This design was run with modified .lib files in place of the original ASAP7 PDK's. Gate delays, capacitances and power were changed (see the excerpt below), so these are not the results of the original ASAP7. The PDK's .lef, .gds and wire RC files are unchanged.

File: src/rtl/sram_pkg.sv
// Shared types and helpers for the sram_sdp_clr macro family.
// Optional feature macro used by this family: SRAM_BYPASS_EN (write-first collision bypass).
package sram_pkg;

    // Upper bounds for the generic lane-merge helper; callers zero-extend into these.
    localparam int unsigned MAX_DW = 256;
    localparam int unsigned MAX_NL = MAX_DW;
    localparam int unsigned LDW    = $clog2(MAX_DW);
    localparam int unsigned LNW    = $clog2(MAX_NL);

    typedef enum logic {
        CLEAR = 1'b0,
        IDLE  = 1'b1
    } state_t;

    // Number of write lanes for a given data and lane width.
    function automatic int unsigned num_lanes(input int unsigned dw, input int unsigned bw);
        return dw / bw;
    endfunction

    // Replace the lanes of old_data whose active-low enable is low with new_data.
    function automatic logic [MAX_DW-1:0] lane_merge(
        input logic [MAX_DW-1:0] old_data,
        input logic [MAX_DW-1:0] new_data,
        input logic [MAX_NL-1:0] wen_n,
        input int unsigned       bw
    );
        logic [MAX_DW-1:0] res;
        res = old_data;
        for (int unsigned i = 0; i < MAX_DW; i++) begin
            if (!wen_n[LNW'(i / bw)]) begin
                res[LDW'(i)] = new_data[LDW'(i)];
            end
        end
        return res;
    endfunction

endpackage

File: src/rtl/sram_sdp_core.sv
// Storage array with a registered read port, lane-masked write port and
// optional write-first bypass (SRAM_BYPASS_EN) for same-address collisions.
module sram_sdp_core
    import sram_pkg::*;
#(
    parameter  int unsigned AW = 5,
    parameter  int unsigned DW = 7,
    parameter  int unsigned BW = 7,
    localparam int unsigned NL = num_lanes(DW, BW)
) (
    input  logic          clk,
    input  logic          rst_n,
    input  logic          rd_en,
    input  logic [AW-1:0] rd_addr,
    output logic [DW-1:0] rd_data,
    input  logic          wr_en,
    input  logic [NL-1:0] wr_wen_n,
    input  logic [AW-1:0] wr_addr,
    input  logic [DW-1:0] wr_data
);

    localparam int unsigned DEPTH = 2 ** AW;

    logic [DW-1:0]     mem [DEPTH];
    logic [MAX_NL-1:0] wen_ext_c;
    logic [DW-1:0]     wr_merged_c;
    logic [DW-1:0]     rd_word_c;

    assign wen_ext_c = {{(MAX_NL - NL){1'b1}}, wr_wen_n};

    // Word to store: enabled lanes from wr_data, the rest from the current entry.
    always_comb begin
        wr_merged_c = DW'(lane_merge(MAX_DW'(mem[wr_addr]), MAX_DW'(wr_data), wen_ext_c, BW));
    end

    // Word presented to the read register, with collision handling.
    always_comb begin
        rd_word_c = mem[rd_addr];
`ifdef SRAM_BYPASS_EN
        if (wr_en && (wr_addr == rd_addr)) begin
            rd_word_c = wr_merged_c;
        end
`else
`endif
    end

    // Masked write into the array.
    always_ff @(posedge clk) begin
        if (wr_en) begin
            mem[wr_addr] <= wr_merged_c;
        end
    end

    // Registered read port; holds when not enabled.
    always_ff @(posedge clk or negedge rst_n) begin
        if (!rst_n) begin
            rd_data <= '0;
        end else if (rd_en) begin
            rd_data <= rd_word_c;
        end
    end

endmodule

File: src/rtl/sram_sdp_clr.sv
// Simple-dual-port SRAM with self-clearing init engine after reset and on CLR.
// Define SRAM_BYPASS_EN for write-first same-address behaviour (read-first otherwise).
module sram_sdp_clr
    import sram_pkg::*;
#(
    parameter  int unsigned   AW   = 5,
    parameter  int unsigned   DW   = 7,
    parameter  int unsigned   BW   = 7,
    parameter  logic [DW-1:0] INIT = '0,
    localparam int unsigned   NL   = num_lanes(DW, BW)
) (
    input  logic          CLK,
    input  logic          RSTN,
    input  logic          CENA,
    input  logic [AW-1:0] AA,
    output logic [DW-1:0] QA,
    input  logic          CENB,
    input  logic [NL-1:0] WENB,
    input  logic [AW-1:0] AB,
    input  logic [DW-1:0] DB,
    input  logic          CLR,
    output logic          BUSY
);

    localparam logic [AW-1:0] CNT_LAST = '1;

    state_t        state_q, state_d;
    logic [AW-1:0] cnt_q, cnt_d;
    logic          busy_d;

    logic          core_rd_en_c;
    logic          core_wr_en_c;
    logic [NL-1:0] core_wen_n_c;
    logic [AW-1:0] core_wr_addr_c;
    logic [DW-1:0] core_wr_data_c;

    // State, clear counter and BUSY registers.
    always_ff @(posedge CLK or negedge RSTN) begin
        if (!RSTN) begin
            state_q <= CLEAR;
            cnt_q   <= '0;
            BUSY    <= 1'b1;
        end else begin
            state_q <= state_d;
            cnt_q   <= cnt_d;
            BUSY    <= busy_d;
        end
    end

    // Next state and port muxing between the clear engine and the user.
    always_comb begin
        state_d        = state_q;
        cnt_d          = cnt_q;
        core_rd_en_c   = 1'b0;
        core_wr_en_c   = 1'b0;
        core_wen_n_c   = '1;
        core_wr_addr_c = AB;
        core_wr_data_c = DB;
        case (state_q)
            CLEAR: begin
                core_wr_en_c   = 1'b1;
                core_wen_n_c   = '0;
                core_wr_addr_c = cnt_q;
                core_wr_data_c = INIT;
                cnt_d          = cnt_q + AW'(1);
                if (cnt_q == CNT_LAST) begin
                    state_d = IDLE;
                end
            end
            IDLE: begin
                core_rd_en_c = !CENA;
                core_wr_en_c = !CENB;
                core_wen_n_c = WENB;
                if (CLR) begin
                    state_d = CLEAR;
                    cnt_d   = '0;
                end
            end
        endcase
        busy_d = (state_d == CLEAR);
    end

    sram_sdp_core #(
        .AW(AW),
        .DW(DW),
        .BW(BW)
    ) u_core (
        .clk      (CLK),
        .rst_n    (RSTN),
        .rd_en    (core_rd_en_c),
        .rd_addr  (AA),
        .rd_data  (QA),
        .wr_en    (core_wr_en_c),
        .wr_wen_n (core_wen_n_c),
        .wr_addr  (core_wr_addr_c),
        .wr_data  (core_wr_data_c)
    );

endmodule
File: config.mk
export PLATFORM = asap7
export DESIGN_NAME = sram_sdp_clr
export DESIGN_NICKNAME = d
export VERILOG_FILES = /design/src/rtl/sram_pkg.sv /design/src/rtl/sram_sdp_core.sv /design/src/rtl/sram_sdp_clr.sv
export SDC_FILE = /design/constraint.sdc
export NUM_CORES = 1
export LEC_CHECK = 0
export BUFFER_PORTS_ARGS = -buffer_cell BUFx2_ASAP7_75t_R
export CAP_MARGIN = 20
export CORE_ASPECT_RATIO = 0.5
export CORE_MARGIN = 1
export CORE_UTILIZATION = 45
export CORNER = WC
export DETAILED_ROUTE_END_ITERATION = 8
export PLACE_DENSITY = 0.66
export SETUP_SLACK_MARGIN = 20.0
export SLEW_MARGIN = 10
export SYNTH_ARGS = -nofsm -noshare
export SYNTH_HDL_FRONTEND = slang
export SYNTH_HIERARCHICAL = 1
export SYNTH_MINIMUM_KEEP_SIZE = 0
export SYNTH_SLANG_ARGS = --single-unit
export WC_NLDM_LIB_FILES = /design/modified/asap7sc7p5t_AO_RVT_SS_nldm_211120.lib /design/modified/asap7sc7p5t_INVBUF_RVT_SS_nldm_220122.lib /design/modified/asap7sc7p5t_OA_RVT_SS_nldm_211120.lib /design/modified/asap7sc7p5t_SIMPLE_RVT_SS_nldm_211120.lib /design/modified/asap7sc7p5t_SEQ_RVT_SS_nldm_220123.lib
File: constraint.sdc
# times in ps, capacitances in fF
create_clock -name CLK -period 711 [get_ports CLK]
set_input_delay 142.2 -clock CLK [delete_from_list [all_inputs] [get_ports CLK]]
set_output_delay 142.2 -clock CLK [all_outputs]
set_load 2 [all_outputs]
File: asap7_excerpts/config.mk
# From asap7/config.mk (excerpt)
# A value set with ?= is a default, which the design's own settings replace.
export DONT_USE_CELLS          = *x1p*_ASAP7* *xp*_ASAP7*
export DONT_USE_CELLS          += SDF* ICG*
export IO_PLACER_H             ?= M4
export IO_PLACER_V             ?= M5
export MIN_ROUTING_LAYER       ?= M2
export MIN_CLK_ROUTING_LAYER   ?= M4
export MAX_ROUTING_LAYER       ?= M7
File: asap7_excerpts/tech.lef
# From asap7/lef/asap7_tech_1x_201209.lef (excerpt)
LAYER M1
  TYPE ROUTING ;
  DIRECTION VERTICAL ;
  PITCH 0.036 ;
  WIDTH 0.018 ;
END M1
LAYER M2
  TYPE ROUTING ;
  DIRECTION HORIZONTAL ;
  WIDTH 0.018 ;
  PITCH 0.045 0.036 ;
END M2
LAYER M3
  TYPE ROUTING ;
  DIRECTION VERTICAL ;
  PITCH 0.036 ;
  WIDTH 0.018 ;
END M3
LAYER M4
  TYPE ROUTING ;
  DIRECTION HORIZONTAL ;
  PITCH 0.048 ;
  WIDTH 0.024 ;
END M4
LAYER M5
  TYPE ROUTING ;
  DIRECTION VERTICAL ;
  PITCH 0.048 ;
  WIDTH 0.024 ;
END M5
LAYER M6
  TYPE ROUTING ;
  DIRECTION HORIZONTAL ;
  PITCH 0.064 ;
  WIDTH 0.032 ;
END M6
LAYER M7
  TYPE ROUTING ;
  DIRECTION VERTICAL ;
  PITCH 0.064 ;
  WIDTH 0.032 ;
  TYPE ROUTING ;
  DIRECTION VERTICAL ;
END M7
# From asap7/lef/asap7sc7p5t_28_R_1x_220121a.lef (excerpt)
SITE asap7sc7p5t
  CLASS CORE ;
  SIZE 0.054 BY 0.270 ;
END asap7sc7p5t
File: asap7_excerpts/setRC.tcl
# From asap7/setRC.tcl (excerpt)
# kohm/um and fF/um, for estimates until the routed wires are extracted.
set_layer_rc -layer M2 -resistance 4.62311E-02 -capacitance 1.84542E-01
set_layer_rc -layer M3 -resistance 3.63251E-02 -capacitance 1.53955E-01
set_layer_rc -layer M4 -resistance 2.03083E-02 -capacitance 1.89434E-01
set_layer_rc -layer M5 -resistance 1.93005E-02 -capacitance 1.71593E-01
set_layer_rc -layer M6 -resistance 1.18619E-02 -capacitance 1.76146E-01
set_layer_rc -layer M7 -resistance 1.25311E-02 -capacitance 1.47030E-01
set_wire_rc -signal -resistance 3.23151E-02 -capacitance 1.73323E-01
set_wire_rc -clock -resistance 5.13971E-02 -capacitance 1.44549E-01
File: asap7_excerpts/modified/cells.lib
/* modified .lib: these are not the original PDK's values */
/* Excerpt of the modified library that the flow read. Cells: for some kinds of gate, the type with
   the most instances after synthesis of the first run. It also covers part of the worst setup path
   after synthesis of the first run. Some of that path's arcs have their delay table, with only the
   index points near the path's slews and loads. Where several tables fit an arc's edges, the
   slowest sets its delay; tables that set no delay on this path are left out. Further tables are
   examples, with their first few index points only. All files have the units and conditions of the
   first. Other cells, attributes and tables are omitted. */
/* /design/modified/asap7sc7p5t_AO_RVT_SS_nldm_211120.lib (modified) */
library (asap7sc7p5t_AO_RVT_SS_nldm_211120) {
  delay_model : table_lookup;
  capacitive_load_unit (1,ff);
  leakage_power_unit : "1pW";
  time_unit : "1ps";
  voltage_unit : "1V";
  nom_voltage : 0.63;
  lu_table_template (delay_template_7x7_x1) {
    variable_1 : input_net_transition;
    variable_2 : total_output_net_capacitance;
  }
  power_lut_template (power_template_7x7_x1) {
    variable_1 : input_transition_time;
    variable_2 : total_output_net_capacitance;
  }
  cell (AO21x1_ASAP7_75t_R) {
    area : 0.08748;
    leakage_power () {
      value : 1196.68;
    }
    pin (Y) {
      direction : output;
      function : "(A1 * A2) + (B)";
      timing () {
        related_pin : "B";
        timing_sense : positive_unate;
        timing_type : combinational;
        when : "(!A1 * A2)";
        cell_fall (delay_template_7x7_x1) {
          index_1 ("5, 10");
          index_2 ("0.72, 1.44, 2.88");
          values ( \
            "39.7433, 45.6291, 55.7051", \
            "41.3468, 47.2162, 57.292" \
          );
        }
      }
      internal_power () {
        related_pin : "B";
        when : "(!A1 * !A2)";
        rise_power (power_template_7x7_x1) {
          index_1 ("5, 10");
          index_2 ("0.72, 1.44");
          values ( \
            "0.0685309, 0.0707791", \
            "0.0665458, 0.068881" \
          );
        }
      }
    }
    pin (A1) {
      direction : input;
      capacitance : 0.524796;
    }
    pin (A2) {
      direction : input;
      capacitance : 0.538817;
    }
    pin (B) {
      direction : input;
      capacitance : 0.539724;
    }
  }
}
/* /design/modified/asap7sc7p5t_INVBUF_RVT_SS_nldm_220122.lib (modified) */
library (asap7sc7p5t_INVBUF_RVT_SS_nldm_211120) {
  lu_table_template (delay_template_7x7_x1) {
    variable_1 : input_net_transition;
    variable_2 : total_output_net_capacitance;
  }
  cell (BUFx2_ASAP7_75t_R) {
    area : 0.0729;
    leakage_power () {
      value : 1753.89;
    }
    pin (Y) {
      direction : output;
      function : "A";
    }
    pin (A) {
      direction : input;
      capacitance : 0.521695;
    }
  }
  cell (BUFx3_ASAP7_75t_R) {
    area : 0.08748;
    pin (Y) {
      direction : output;
      function : "A";
      timing () {
        related_pin : "A";
        timing_sense : positive_unate;
        timing_type : combinational;
        cell_fall (delay_template_7x7_x1) {
          index_1 ("20, 40, 80");
          index_2 ("5.76, 11.52");
          values ( \
            "50.0869, 62.8878", \
            "58.9807, 71.7764", \
            "73.273, 86.3544" \
          );
        }
      }
    }
    pin (A) {
      direction : input;
      capacitance : 0.605338;
    }
  }
  cell (INVx1_ASAP7_75t_R) {
    area : 0.04374;
    leakage_power () {
      value : 749.587;
    }
    pin (Y) {
      direction : output;
      function : "!A";
      timing () {
        related_pin : "A";
        timing_sense : negative_unate;
        timing_type : combinational;
        cell_rise (delay_template_7x7_x1) {
          index_1 ("20, 40");
          index_2 ("0.72, 1.44, 2.88");
          values ( \
            "18.0999, 23.8343, 34.8856", \
            "23.9996, 31.9232, 43.9179" \
          );
        }
      }
    }
    pin (A) {
      direction : input;
      capacitance : 0.636643;
    }
  }
}
/* /design/modified/asap7sc7p5t_OA_RVT_SS_nldm_211120.lib (modified) */
library (asap7sc7p5t_OA_RVT_SS_nldm_211120) {
  lu_table_template (delay_template_7x7_x1) {
    variable_1 : input_net_transition;
    variable_2 : total_output_net_capacitance;
  }
  cell (OA21x2_ASAP7_75t_R) {
    area : 0.10206;
    leakage_power () {
      value : 2246.11;
    }
    pin (Y) {
      direction : output;
      function : "(A1 * B) + (A2 * B)";
      timing () {
        related_pin : "B";
        timing_sense : positive_unate;
        timing_type : combinational;
        when : "(A1 * !A2)";
        cell_rise (delay_template_7x7_x1) {
          index_1 ("20, 40");
          index_2 ("1.44, 2.88");
          values ( \
            "33.4761, 38.9802", \
            "38.1781, 43.679" \
          );
        }
      }
    }
    pin (A1) {
      direction : input;
      capacitance : 0.682297;
    }
    pin (A2) {
      direction : input;
      capacitance : 0.722089;
    }
    pin (B) {
      direction : input;
      capacitance : 0.707039;
    }
  }
}
/* /design/modified/asap7sc7p5t_SIMPLE_RVT_SS_nldm_211120.lib (modified) */
library (asap7sc7p5t_SIMPLE_RVT_SS_nldm_211120) {
  lu_table_template (delay_template_7x7_x1) {
    variable_1 : input_net_transition;
    variable_2 : total_output_net_capacitance;
  }
  power_lut_template (power_template_7x7_x1) {
    variable_1 : input_transition_time;
    variable_2 : total_output_net_capacitance;
  }
  cell (AND2x2_ASAP7_75t_R) {
    area : 0.08748;
    leakage_power () {
      value : 2823.07;
    }
    pin (Y) {
      direction : output;
      function : "(A * B)";
      timing () {
        related_pin : "B";
        timing_sense : positive_unate;
        timing_type : combinational;
        cell_fall (delay_template_7x7_x1) {
          index_1 ("20, 40");
          index_2 ("1.44, 2.88");
          values ( \
            "28.9894, 33.0321", \
            "35.1824, 39.1511" \
          );
        }
      }
    }
    pin (A) {
      direction : input;
      capacitance : 0.608595;
    }
    pin (B) {
      direction : input;
      capacitance : 0.666928;
    }
  }
  cell (NAND2x1_ASAP7_75t_R) {
    area : 0.08748;
    leakage_power () {
      value : 1315.67;
    }
    pin (Y) {
      direction : output;
      function : "(!A) + (!B)";
      timing () {
        related_pin : "B";
        timing_sense : negative_unate;
        timing_type : combinational;
        cell_rise (delay_template_7x7_x1) {
          index_1 ("40, 80");
          index_2 ("0.72, 1.44, 2.88");
          values ( \
            "16.867, 21.453, 28.6324", \
            "22.4644, 28.6979, 38.4166" \
          );
        }
      }
      internal_power () {
        related_pin : "B";
        rise_power (power_template_7x7_x1) {
          index_1 ("5, 10");
          index_2 ("0.72, 1.44");
          values ( \
            "0.182704, 0.188419", \
            "0.1752, 0.182356" \
          );
        }
      }
    }
    pin (A) {
      direction : input;
      capacitance : 0.887903;
    }
    pin (B) {
      direction : input;
      capacitance : 0.887466;
    }
  }
  cell (NOR2x1_ASAP7_75t_R) {
    area : 0.08748;
    leakage_power () {
      value : 1041.45;
    }
    pin (Y) {
      direction : output;
      function : "(!A * !B)";
      timing () {
        related_pin : "A";
        timing_sense : negative_unate;
        timing_type : combinational;
        cell_rise (delay_template_7x7_x1) {
          index_1 ("5, 10");
          index_2 ("0.72, 1.44");
          values ( \
            "14.2236, 18.9667", \
            "15.8883, 20.6666" \
          );
        }
      }
    }
    pin (A) {
      direction : input;
      capacitance : 1.00602;
    }
    pin (B) {
      direction : input;
      capacitance : 1.02255;
    }
  }
  cell (OR4x1_ASAP7_75t_R) {
    area : 0.10206;
    leakage_power () {
      value : 743.724;
    }
    pin (Y) {
      direction : output;
      function : "(A) + (B) + (C) + (D)";
      timing () {
        related_pin : "D";
        timing_sense : positive_unate;
        timing_type : combinational;
        cell_fall (delay_template_7x7_x1) {
          index_1 ("20, 40");
          index_2 ("1.44, 2.88, 5.76, 11.52");
          values ( \
            "70.6445, 81.4463, 99.3368, 130.971", \
            "74.0623, 84.8556, 102.745, 134.425" \
          );
        }
      }
    }
    pin (A) {
      direction : input;
      capacitance : 0.587227;
    }
    pin (B) {
      direction : input;
      capacitance : 0.540473;
    }
    pin (C) {
      direction : input;
      capacitance : 0.536204;
    }
    pin (D) {
      direction : input;
      capacitance : 0.556443;
    }
  }
  cell (TIEHIx1_ASAP7_75t_R) {
    area : 0.04374;
    leakage_power () {
      value : 1.13981;
    }
    pin (H) {
      direction : output;
      function : "1";
    }
  }
  cell (XOR2x2_ASAP7_75t_R) {
    area : 0.16038;
    leakage_power () {
      value : 2995.29;
    }
    pin (Y) {
      direction : output;
      function : "(A * !B) + (!A * B)";
      timing () {
        related_pin : "A";
        timing_sense : positive_unate;
        timing_type : combinational;
        when : "!B";
        cell_rise (delay_template_7x7_x1) {
          index_1 ("5, 10");
          index_2 ("1.44, 2.88, 5.76");
          values ( \
            "29.8049, 35.3138, 44.8057", \
            "31.1191, 36.6163, 46.1015" \
          );
        }
      }
    }
    pin (A) {
      direction : input;
      capacitance : 0.889618;
    }
    pin (B) {
      direction : input;
      capacitance : 0.946214;
    }
  }
}
/* /design/modified/asap7sc7p5t_SEQ_RVT_SS_nldm_220123.lib (modified) */
library (asap7sc7p5t_SEQ_RVT_SS_nldm_220123) {
  lu_table_template (delay_template_7x7) {
    variable_1 : input_net_transition;
    variable_2 : total_output_net_capacitance;
  }
  power_lut_template (passive_power_template_7x1) {
    variable_1 : input_transition_time;
  }
  cell (DFFASRHQNx1_ASAP7_75t_R) {
    area : 0.37908;
    pin (QN) {
      direction : output;
      function : "IQN";
      timing () {
        related_pin : "CLK";
        timing_sense : non_unate;
        timing_type : rising_edge;
        cell_fall (delay_template_7x7) {
          index_1 ("5, 10");
          index_2 ("0.72, 1.44");
          values ( \
            "79.5418, 88.8014", \
            "81.3556, 90.6361" \
          );
        }
      }
    }
    pin (CLK) {
      direction : input;
      capacitance : 0.533798;
    }
    pin (D) {
      direction : input;
      capacitance : 0.649208;
    }
    pin (RESETN) {
      direction : input;
      capacitance : 0.865951;
    }
    pin (SETN) {
      direction : input;
      capacitance : 1.26248;
    }
    ff (IQN,IQNN) {
      clear : "!SETN";
      clocked_on : "CLK";
      next_state : "!D";
      preset : "!RESETN";
    }
  }
  cell (DFFHQNx1_ASAP7_75t_R) {
    area : 0.2916;
    leakage_power () {
      value : 3777.89;
    }
    pin (QN) {
      direction : output;
      function : "IQN";
    }
    pin (CLK) {
      direction : input;
      capacitance : 0.549365;
      internal_power () {
        when : "(!D * !QN)";
        fall_power (passive_power_template_7x1) {
          index_1 ("5, 10");
          values ( \
            "0.374581, 0.372835" \
          );
        }
      }
    }
    pin (D) {
      direction : input;
      capacitance : 0.645413;
    }
    ff (IQN,IQNN) {
      clocked_on : "CLK";
      next_state : "!D";
    }
  }
}
Results with the modified .lib:
## Yosys cells after proc, flatten, opt, wreduce, memory -nomap -nowiden

Memories as Yosys holds them, arrays and structs flattened. A register that Yosys moved wholly into a read port is not among the register bits.
Index checks and enable logic that the tools add are counted.

- Bits in registers: 7
- Memory bits (writable): 224
- Output and inout bits: 8
- Word-level logic and storage cells: 33
- Memories kept: 1

Memories:

| name | words | width | read ports | clocked after Yosys merged registers in | write ports | RTL line | RTL |
|---|---|---|---|---|---|---|---|
| u_core.mem | 32 | 7 | 1 | 1 | 1 | sram_sdp_core.sv:24 | `logic [DW-1:0] mem [DEPTH];` |

- Add/subtract/negate cells: 1
- Equal/unequal tests: 3
- Multiplexer cells: 19
- Bitwise gates (word level): 2
- Reduce and logical (&&, ||, !) cells: 4

Operators with widths:

| cell | number |
|---|---|
| 1-bit 2-to-1 mux | 12 |
| 5-bit 2-to-1 mux | 2 |
| 5-bit one-hot mux with 2 select lines | 1 |
| 7-bit 2-to-1 mux | 1 |
| 1-bit one-hot mux with 2 select lines | 3 |
| 5-bit by 1-bit adder with 5-bit output (second input constant) | 1 |
| 5-bit equality test (second input constant) | 1 |
| 1-bit logical NOT | 3 |
| 2-bit != test (second input constant) | 1 |
| 1-bit NOT | 2 |
| 2-bit AND reduction | 1 |
| 1-bit != test (second input constant) | 1 |

## Logic depth before layout (Yosys ltp)

Gate-level depths: netlist of the first run.

- Depth after elaboration: 5
- Gate-level depth with buffers: 12
- Depth with buffers taken out: 9

## Cells and area by module

Netlist of the first run, hierarchy kept.

By module, submodules not included:

| module | times used | cells each | area each (sq um) |
|---|---|---|---|
| sram_sdp_core | 1 | 1,204 | 155.117 |
| sram_sdp_clr | 1 | 60 | 7.480 |

## Least setup slack after synthesis of the first run

No wires, ideal clock.

- Path type: reg-to-reg
- Start point: reg state_q
- End point: mem u_core.mem[0][3]
- Data arrival time: 616.7 ps
- Data required time: 682.7 ps
- Setup slack: 66.0 ps
- Cell stages (with the launch flop): 13
- Clock period less this slack: 645.0 ps
- Cells stage by stage: DFFASRHQNx1 -> BUFx6f -> BUFx3 -> AND2x2 -> AO21x1 -> INVx1 -> AND3x1 -> BUFx3 -> NAND2x1 -> OR4x1 -> BUFx3 -> NAND2x1 -> OA21x2

- Elaborated cells between the ends (all ways): 10

RTL lines:

| what | RTL line | RTL |
|---|---|---|
| from (decl) | sram_sdp_clr.sv:27 | `state_t state_q, state_d;` |
| from (signal assigned) | sram_sdp_clr.sv:44 | `state_q <= state_d;` |
| 5-bit 2-to-1 mux | sram_sdp_clr.sv:59 | `case (state_q)` |
| net core_wr_addr_c[0] | sram_sdp_clr.sv:34 | `logic [AW-1:0] core_wr_addr_c;` |
| to (decl) | sram_sdp_core.sv:24 |  |

The timed path passes the listed nets, and every way through them passes these cells. The select of a mux whose other input is x is not followed.

## Worst setup path after layout of the first run

- Start point: reg state_q
- End point: mem u_core.mem[8][0]

The elaborated chain is that of the path after synthesis.

## Cells and area after synthesis of the first run, for the excerpt's cell types

Instances and area:

| cell type | number | area of all instances (sq um) |
|---|---|---|
| NAND2x1 | 227 | 19.858 |
| DFFHQNx1 | 224 | 65.318 |
| AO21x1 | 182 | 15.921 |
| NOR2x1 | 176 | 15.396 |
| INVx1 | 80 | 3.499 |
| OA21x2 | 57 | 5.817 |
| BUFx2 | 49 | 3.572 |
| OR4x1 | 33 | 3.368 |
| AND2x2 | 32 | 2.799 |
| BUFx3 | 32 | 2.799 |
| DFFASRHQNx1 | 14 | 5.307 |
| TIEHIx1 | 2 | 0.087 |
| XOR2x2 | 1 | 0.160 |
| types not in the excerpt (22) | 155 | 18.692 |
| all cells | 1,264 | 162.596 |

## Slew, load and delay along the worst setup path after synthesis of the first run

No wires, ideal clock.

- Path type: reg-to-reg
- Clock arrival at the launching flip-flop: 0.0 ps

Arcs:

| cell type | pins | edges | slew at the input (ps) | fanout | output load (fF) | arc delay (ps) |
|---|---|---|---|---|---|---|
| DFFASRHQNx1 | CLK to QN | rise to fall | 0.0 | 1 | 1.15 | 83.3 |
| BUFx6f | A to Y | fall to fall | 40.5 | 7 | 6.45 | 51.1 |
| BUFx3 | A to Y | fall to fall | 24.0 | 10 | 6.62 | 53.8 |
| AND2x2 | B to Y | fall to fall | 37.4 | 1 | 0.54 | 31.9 |
| AO21x1 | B to Y | fall to fall | 9.8 | 2 | 1.31 | 46.1 |
| INVx1 | A to Y | fall to rise | 26.6 | 2 | 1.23 | 24.6 |
| AND3x1 | C to Y | rise to rise | 30.0 | 3 | 1.94 | 41.9 |
| BUFx3 | A to Y | rise to rise | 31.6 | 10 | 7.34 | 57.5 |
| NAND2x1 | B to Y | rise to fall | 52.4 | 2 | 1.56 | 18.6 |
| OR4x1 | D to Y | fall to fall | 21.5 | 5 | 4.16 | 89.6 |
| BUFx3 | A to Y | fall to fall | 60.2 | 10 | 7.71 | 70.6 |
| NAND2x1 | B to Y | fall to rise | 43.3 | 1 | 0.71 | 17.2 |
| OA21x2 | B to Y | rise to rise | 20.1 | 1 | 0.65 | 30.5 |

- Data arrival time: 616.7 ps
- Data required time: 682.7 ps
- Setup slack: 66.0 ps

Results with the modified .lib:
==> metrics.yaml, run 1 <==
die:
  die_h_um: 15.44
  rows: 49
  dieArea_um2: 446.0
  die_x_um: 28.88
  initial_utilization_pct: 45.79
  ios: 31
  core_um2: 355.1
sta:
  max_slew_margin_pct: 8.485
  finalHoldViolCount: 0
  rsz0062_at_grt: "yes"
  slew_violations: 0
  fin_setup_tns_ps: 0
  post-route-period-util_pct: 97.31
  skew_ps: 13.39
  finalSetupViolations: 0
  period_minus_slack_ps: 691.9
  worst_pin_slew_ps: 292.8
  max_freq_mhz: 1445
yosys:
  synth.most_common_cell: "NAND2x1"
  ys.flop_type: "DFFHQNx1"
  syn_area_um2: 162.6
  synth_top_cell_by_area: "DFFHQNx1"
  synthCells: 1264
  synth_top_cells_by_area: "DFFHQNx1 (40%), NAND2x1 (12%), AO21x1 (9.8%)"
  ys_seq_area_share_pct: 43.44
  ys_warn_count: 33
  yosysTopAreaCellShare_pct: 40.17
  synthDistinctLibCells: 35
  synth_comb_area_leader: "simple AND/OR/NAND/NOR gates"
  yosys-top-cells-count: "NAND2x1 (227), DFFHQNx1 (224), AO21x1 (182)"
  synth_fa_ha_area_share_pct: 0
  ys_ff_latch: 238
  synth_compound_area_share_pct: 20.48
  synthSimpleGateAreaFrac_pct: 28.09
  async_flop_share_pct: 5.882
  syn_avg_cell_area_um2: 0.1286
  synthXorXnorAreaFrac_pct: 0.09864
clocking:
  cts-root-buf: "BUFx8"
  clk_path_buf_depth: 3
  cts_made_buffers: 15
  clk_latency_ps: 157
  cts_tree: "built"
  cts.sinks: 238
  path_clk_slew_ps: 33
  htreeDepth: 1
  ctsHoldBuffers: 0
worst_hold_path:
  hp-class: "in2async"
route:
  wl_m4_um: 300
  wl_m3_um: 1509
  drtIter0Drc: 292
  firstDrtPassIters: 4
  ant_nets: 0
  totalWireLength_um: 3350
  via_per_inst: 7.903
  wl_per_cell_um: 2.456
  drc: 0
  wl_m2_um: 1464
  via_count: 10780
worst_setup_path:
  rr_worst_depth: 8
  cp_top_family: "simple AND/OR/NAND/NOR gates"
  crit_path_end_kind: "flop"
  critPathMaxStageDelay_ps: 115
  critPathSlowestCell: "DFFASRHQNx1"
  cp.depth: 8
  arrival_ps: 835
  required_ps: 855
  cp_cell_sequence: "BUFx3 -> AND2x2 -> AO21x1 -> INVx1 -> OR3x1 -> NOR2x1 -> NOR2x1 -> AO21x1"
  worst-setup-path-type: "reg2reg"
  start_kind: "flop"
  cp_num_buf_inv: 2
  worstPathMaxFanout: 14
layout:
  fillCellCount: 1757
  nNetsFinal: 1259
  drive_gt1_share_pct: 21.03
  design_area_um2: 166.7
  area_delta_synth_final_pct: 2.520
  diodes: 0
placement:
  gp_congestion: 0.5707
  numPortBuffers: 30
  hpwl_um: 2154
  placed_cell_area_um2: 161.0
pwr:
  intPower_mw: 0.8599
  peakVddDrop_mv: 2.137
  switchingPower_mw: 0.4978
  p_sw_share_pct: 36.62
  power.share.combinational_pct: 37.7
  seq_power_share_pct: 45.4
  totalPowerFinal_mw: 1.360
  leakagePower_nw: 1854
  clockPowerShare_pct: 16.8
  p_per_area_nw_per_um2: 8156
global_route:
  grt_usage_pct: 8.865
  grt_max_degree: 62
  overflow: 0
  grt_pass1_vias: 9263
  grt_pass1_wl_um: 5070
outcome:
  status: "completed"
run:
  cap_violations: 0
what timing repair did:
action                                  in CTS  in global routing
endpoints found under the setup margin       0                 78
resized for setup                            0                  8
setup buffers                                0                  0
worst reg2reg max path: stages (launching register included):
cell and delay, ps:
DFFASRHQNx1 115, BUFx3 83, AND2x2 41, AO21x1 86, INVx1 62, OR3x1 84
NOR2x1 109, NOR2x1 47, AO21x1 52
per-stage QoR:
step	utilization, %	hold WS (ps)	setup WS [ps]	instances
after CTS	46.91	8.387	28.57	1364
after floorplan	-	89.73	65.99	1276
after global routing	46.95	7.911	0.4027	1364
final	46.95	13.12	19.12	1364
after global placement	45.35	91.17	51.92	1342
after detailed placement	45.35	91.71	45.55	1342
power groups by stage:
stage / Clock (mW) / Sequential [mW] / Combinational (mW)
after floorplan: 0 / 0.614 / 0.470
after global placement: 0 / 0.626 / 0.501
after detailed placement: 0 / 0.627 / 0.506
after CTS: 0.231 / 0.618 / 0.509
after global routing: 0.240 / 0.627 / 0.537
final: 0.229 / 0.618 / 0.513
worst paths after layout:
kind / from / to / slack [ps]
worst min-delay path: RSTN / cnt_q[3]$_DFFE_PN0P_ / 13
worst min register to register: u_core/mem[3][6]$_DFFE_PP_ / u_core/mem[3][6]$_DFFE_PP_ / 92
worst max register to register: state_q$_DFF_PN0_ / u_core/mem[8][0]$_DFFE_PP_ / 19
worst max-delay path: state_q$_DFF_PN0_ / u_core/mem[8][0]$_DFFE_PP_ / 19
max in group asynchronous: RSTN / BUSY$_DFF_PN1_ / 613
min in group CLK: CLR / BUSY$_DFF_PN1_ / 44
state kept, by name (all words and copies together) (netlist names):
signal and count:
BUSY 1, u_core/mem 224, u_core/rd_data 7, cnt_q 5, state_q 1
cells by family (layout without fill, tap and decap cells):
family                 count (synthesis)  after routing
AND/OR/NAND/NOR                      510            510
AO/OA/AOI/OAI                        332            332
flip-flops                           238            238
buffers and inverters                181            146
other                                  2             14
XOR/XNOR                               1              1
routing by layer:
metal  share of wire (%)  track usage [%]
M2                    44            23.20
M3                    45            16.57
M4                   9.0            2.005
M5                   2.2            1.448
M6                     0                0
M7                     0                0
cells in the final DEF (no fill, tap or decap), types with 3 or more instances in the layout:
| master | synthesis | final |
|---|---|---|
| NAND2x1 | 227 | 227 |
| DFFHQNx1 | 224 | 224 |
| AO21x1 | 182 | 182 |
| NOR2x1 | 176 | 176 |
| INVx1 | 80 | 80 |
| OA21x2 | 57 | 57 |
| OA211x2 | 55 | 55 |
| OR4x1 | 33 | 33 |
| BUFx2 | 49 | 33 |
| AND2x2 | 32 | 32 |
| AO33x2 | 26 | 26 |
| DFFASRHQNx1 | 14 | 14 |
| TIEHIx1 | 2 | 14 |
| BUFx16f | 0 | 12 |
| AND3x1 | 17 | 10 |
| AO21x2 | 8 | 8 |
| AND3x2 | 0 | 7 |
| AND5x1 | 7 | 7 |
| OR3x1 | 5 | 5 |
| BUFx8 | 0 | 4 |
| OR2x2 | 4 | 4 |
| AND4x1 | 3 | 3 |
| BUFx6f | 9 | 3 |
| BUFx5 | 0 | 3 |
layout make-up:
type / count / area (µm²) / area share (%)
timing repair buffer: 40 / 3.281 / 1.968
inverter: 84 / 3.805 / 2.283
sequential: 238 / 70.63 / 42.37
tie: 14 / 0.6124 / 0.3674
tap: 123 / 3.587 / 2.152
multi-input combinational: 843 / 79.24 / 47.54
clock inverter: 4 / 0.6415 / 0.3849
clock buffer: 18 / 4.899 / 2.939
Power figures use the tool's default switching activity.
==> inputs of run 2 (changes only) <==
- PLACE_DENSITY: 0.66 -> unset
Results with the modified .lib:
==> run 2 against run 1 <==
Combinational power about the same; worst hold slack worse by 4.3 ps; flip-flop and latch count unchanged; register-to-register slack better by 25 ps; non-clock buffer count is 1 higher; highest routed layer unchanged.
==> metrics.yaml, run 2 (synthesis results as in run 1) <==
layout:
  regMostFlops: "u_core/mem"
  area_delta_synth_final_pct: 2.637
  nNetsFinal: 1259
  largest_reg_flops: 224
  fillCellCount: 1795
  drive_gt1_share_pct: 20.58
  mostFrequentLayoutCell: "NAND2x1"
  diodes: 0
  final_cell_mix: "NAND2x1 (227), DFFHQNx1 (224), AO21x1 (182)"
  top_regs: "u_core/mem x224, u_core/rd_data x7, cnt_q x5"
route:
  drc: 0
  totalWireLength_um: 3336
  drtIter0Drc: 252
  firstDrtPassIters: 4
  ant_nets: 0
  wl_per_cell_um: 2.440
  via_count: 10538
  via_per_inst: 7.709
sta:
  fin_setup_tns_ps: 0
  rsz0062_at_grt: "no"
  period_minus_slack_ps: 666.7
  finalSetupViolations: 0
  post-route-period-util_pct: 93.78
  max_freq_mhz: 1500
  finalHoldViolCount: 0
  slew_violations: 0
  skew_ps: 15.82
  max_slew_margin_pct: 16.98
  worst_pin_slew_ps: 265.7
pwr:
  leakagePower_nw: 1854
  intPower_mw: 0.8663
  totalPowerFinal_mw: 1.356
  p_sw_share_pct: 35.95
  p_per_area_nw_per_um2: 8123
  power.share.combinational_pct: 37.7
  switchingPower_mw: 0.4874
  clockPowerShare_pct: 17.0
  seq_power_share_pct: 45.3
  peakVddDrop_mv: 2.350
placement:
  gp_congestion: 0.5984
  hpwl_um: 2155
  numPortBuffers: 30
worst_setup_path:
  critPathSlowestCell: "AND3x1"
  cp_cell_sequence: "BUFx5 -> AND2x2 -> AO21x1 -> INVx1 -> AND3x1 -> AND3x1 -> NOR2x1 -> AO21x1"
  worst-setup-path-type: "reg2reg"
  cp_top_family: "simple AND/OR/NAND/NOR gates"
  critPathMaxStageDelay_ps: 108
  required_ps: 854
  worstPathMaxFanout: 15
  arrival_ps: 809
  start_kind: "flop"
  crit_path_end_kind: "flop"
  cp_num_buf_inv: 2
die:
  ios: 31
  rows: 49
  die_x_um: 28.88
  core_um2: 355.1
  die_h_um: 15.44
  initial_utilization_pct: 45.79
  dieArea_um2: 446.0
global_route:
  grt_max_degree: 80
  grt_pass1_wl_um: 5061
  grt_usage_pct: 8.878
  grt_pass1_vias: 9303
  overflow: 0
clocking:
  clk_path_buf_depth: 3
  clk_latency_ps: 159
  htreeDepth: 1
  cts-root-buf: "BUFx8"
  post-cts-setup-buffer-count: 0
  cts_made_buffers: 14
  cts_resized: 0
  cts_tree: "built"
  ctsHoldBuffers: 0
  path_clk_slew_ps: 34
  cts.sinks: 238
worst_hold_path:
  hp-class: "in2async"
run:
  cap_violations: 0
outcome:
  status: "completed"
-- run 2: cell count changes in the layout (fill, tap and decap cells not counted), sizes merged --
cell / previous run / this run
BUF: 58 / 62
CKINVDC: 1 / 0
-- run 2: layout make-up --
class	instances	area, µm²	share of cell area, %
well taps	123	3.587	2.149
repair buffers	41	3.558	2.132
multi-input cells	843	79.14	47.42
tie cells	14	0.6124	0.3669
inverters	84	3.805	2.280
clock inverters	3	0.1895	0.1136
clock buffers	21	5.365	3.215
flip-flops and latches	238	70.63	42.32
-- run 2: through the flow --
step           utilization (%)  instance area [µm²]  instances  setup WS [ps]  hold slack (ps)
2_1_floorplan                -                163.1       1276          65.99            89.73
3_3_place_gp             45.44                161.3       1343          73.42            92.37
3_5_place_dp             45.44                161.3       1343          69.76            91.43
4_1_cts                  47.00                166.9       1367          59.70            6.735
5_1_grt                  47.00                166.9       1367          26.64            2.906
6_report                 47.00                166.9       1367          44.26            8.869
-- run 2: power by group through the flow --
stage / sequential [mW] / clock (mW) / combinational, mW
CTS: 0.615 / 0.233 / 0.509
global route: 0.624 / 0.242 / 0.537
floorplan: 0.614 / 0 / 0.470
detailed placement: 0.624 / 0 / 0.506
finish: 0.614 / 0.230 / 0.511
global placement: 0.624 / 0 / 0.501
-- run 2: path summary, 6_finish.rpt --
| kind | startpoint | to | slack (ps) | cells past startpoint |
|---|---|---|---|---|
| hold / removal | RSTN | cnt_q[0]$_DFFE_PN0P_ | 9 | 1 |
| max in group asynchronous | RSTN | BUSY$_DFF_PN1_ | 619 | 1 |
| setup / recovery | state_q$_DFF_PN0_ | u_core/mem[12][3]$_DFFE_PP_ | 44 | 8 |
| hold reg to reg | u_core/mem[2][3]$_DFFE_PP_ | u_core/mem[2][3]$_DFFE_PP_ | 92 | 2 |
| min in group CLK | CLR | BUSY$_DFF_PN1_ | 40 | 3 |
| setup reg to reg | state_q$_DFF_PN0_ | u_core/mem[12][3]$_DFFE_PP_ | 44 | 8 |
-- run 2: per-layer routing --
metal | track usage, % | wire (µm) | vias up
M5 | 1.097 | 55 | 0
M7 | 0 | 0 | -
M6 | 0 | 0 | 0
M3 | 16.90 | 1502 | 465
M4 | 1.460 | 212 | 46
M2 | 23.71 | 1565 | 5895
M1 | - | - | 4132
==> inputs of run 3 (changes only) <==
- CORE_MARGIN: 1 -> 2.5
Results with the modified .lib:
==> run 3 against run 2 <==
Setup slack improved by 6.5 ps; first-iteration DRC count increased by 28%; worst hold slack improved by 2.5 ps; clock skew decreased by 2.0 ps; final area increased by 0.38%; largest cell class unchanged; core utilization increased by 0.18 points; routed wire length increased by 4.3%; combinational power increased by 1%; cell count increased by 0.15%; sequential power about the same; critical path type unchanged.
==> metrics.yaml, run 3 (synthesis results as in run 1) <==
route:
  ant_nets: 0
  drtIter0Drc: 322
  via_per_inst: 7.865
  firstDrtPassIters: 4
  wl_m4_um: 291
  via_count: 10767
  wl_m3_um: 1497
  wl_m2_um: 1624
  totalWireLength_um: 3480
  wl_per_cell_um: 2.542
  top_layer: "M5"
  drc: 0
sta:
  finalHoldViolCount: 0
  max_slew_margin_pct: 28.41
  skew_ps: 13.83
  period_minus_slack_ps: 660.2
  max_freq_mhz: 1515
  post-route-period-util_pct: 92.86
  worst_pin_slew_ps: 229.1
  finalSetupViolations: 0
  fin_setup_tns_ps: 0
  rsz0062_at_grt: "no"
  slew_violations: 0
pwr:
  intPower_mw: 0.8637
  p_per_area_nw_per_um2: 8104
  power.share.combinational_pct: 38.0
  switchingPower_mw: 0.4920
  p_sw_share_pct: 36.24
  leakagePower_nw: 1875
  clockPowerShare_pct: 16.6
  seq_power_share_pct: 45.4
  peakVddDrop_mv: 1.999
clocking:
  cts_made_buffers: 15
  htreeDepth: 1
  cts_resized: 0
  path_clk_slew_ps: 33
  clk_latency_ps: 157
  ctsHoldBuffers: 0
  post-cts-setup-buffer-count: 0
  cts-root-buf: "BUFx8"
  cts.sinks: 238
  cts_tree: "built"
  clk_path_buf_depth: 3
global_route:
  grt_pass1_wl_um: 5235
  grt_usage_pct: 6.912
  overflow: 0
  grt_pass1_vias: 9340
  grt_max_degree: 150
layout:
  nNetsFinal: 1264
  top_regs: "u_core/mem x224, u_core/rd_data x7, cnt_q x5"
  final_cell_mix: "NAND2x1 (227), DFFHQNx1 (224), AO21x1 (182)"
  drive_gt1_share_pct: 20.79
  largest_reg_flops: 224
  fillCellCount: 1781
  regMostFlops: "u_core/mem"
  mostFrequentLayoutCell: "NAND2x1"
  design_area_um2: 167.5
  diodes: 0
  area_delta_synth_final_pct: 3.031
  final_cells: 1369
placement:
  placed_cell_area_um2: 161.8
  placed_cells: 1346
  gp_congestion: 0.5690
  numPortBuffers: 30
  hpwl_um: 2246
worst_setup_path:
  cp_num_buf_inv: 3
  worstPathMaxFanout: 14
  cp.depth: 9
  arrival_ps: 802
  cp_top_family: "simple AND/OR/NAND/NOR gates"
  worst-setup-path-type: "reg2reg"
  start_kind: "flop"
  required_ps: 853
  crit_path_end_kind: "flop"
  cp_cell_sequence: "BUFx6f -> AND2x2 -> AO21x1 -> INVx1 -> AND3x1 -> BUFx3 -> AND3x1 -> NOR2x1 -> AO21x1"
  critPathSlowestCell: "DFFASRHQNx1"
  critPathMaxStageDelay_ps: 118
  rr_worst_depth: 9
die:
  initial_utilization_pct: 45.79
  ios: 31
  dieArea_um2: 587.9
  die_x_um: 31.88
  core_um2: 355.1
  rows: 49
  die_h_um: 18.44
run:
  cap_violations: 0
worst_hold_path:
  hp-class: "in2async"
outcome:
  status: "completed"
## run 3: final timing paths
kind	from	to	slack, ps
worst max-delay path	state_q$_DFF_PN0_	u_core/mem[12][0]$_DFFE_PP_	51
worst min-delay path	RSTN	u_core/rd_data[2]$_DFFE_PN0P_	11
worst max register to register	state_q$_DFF_PN0_	u_core/mem[12][0]$_DFFE_PP_	51
worst min register to register	u_core/mem[0][2]$_DFFE_PP_	u_core/mem[0][2]$_DFFE_PP_	91
max in group asynchronous	RSTN	BUSY$_DFF_PN1_	615
min in group CLK	CLR	BUSY$_DFF_PN1_	44
## run 3: layer usage
layer  up-vias  global-route usage (%)
M1        4139                       -
M2        5993                   18.69
M3         580                   12.47
M4          55                   1.589
M5           0                  0.8793
M6           0                       0
M7           -                       0
## run 3: final cells by class
class / instances / area [µm²] / area share [%]
inverters: 84 / 3.805 / 2.272
clock inverters: 2 / 0.1750 / 0.1044
repair buffers: 45 / 4.461 / 2.663
flip-flops and latches: 238 / 70.63 / 42.16
well taps: 123 / 3.587 / 2.141
multi-input cells: 843 / 79.14 / 47.24
clock buffers: 20 / 5.118 / 3.055
tie cells: 14 / 0.6124 / 0.3655
## run 3: power by group through the flow
stage          Clock, mW  Sequential, mW  Combinational (mW)
4_1_cts            0.228           0.616               0.513
6_report           0.226           0.616               0.516
3_5_place_dp           0           0.625               0.511
5_1_grt            0.237           0.625               0.543
3_3_place_gp           0           0.625               0.505
2_1_floorplan          0           0.614               0.470
## run 3: metrics by stage
step	setup slack [ps]	total power [mW]	hold slack [ps]	utilization, %
2_1_floorplan	65.99	1.085	89.73	-
3_3_place_gp	76.68	1.130	91.57	45.57
3_5_place_dp	72.48	1.136	91.29	45.57
4_1_cts	58.14	1.357	9.815	47.06
5_1_grt	29.26	1.404	8.471	47.18
6_report	50.79	1.358	11.32	47.18
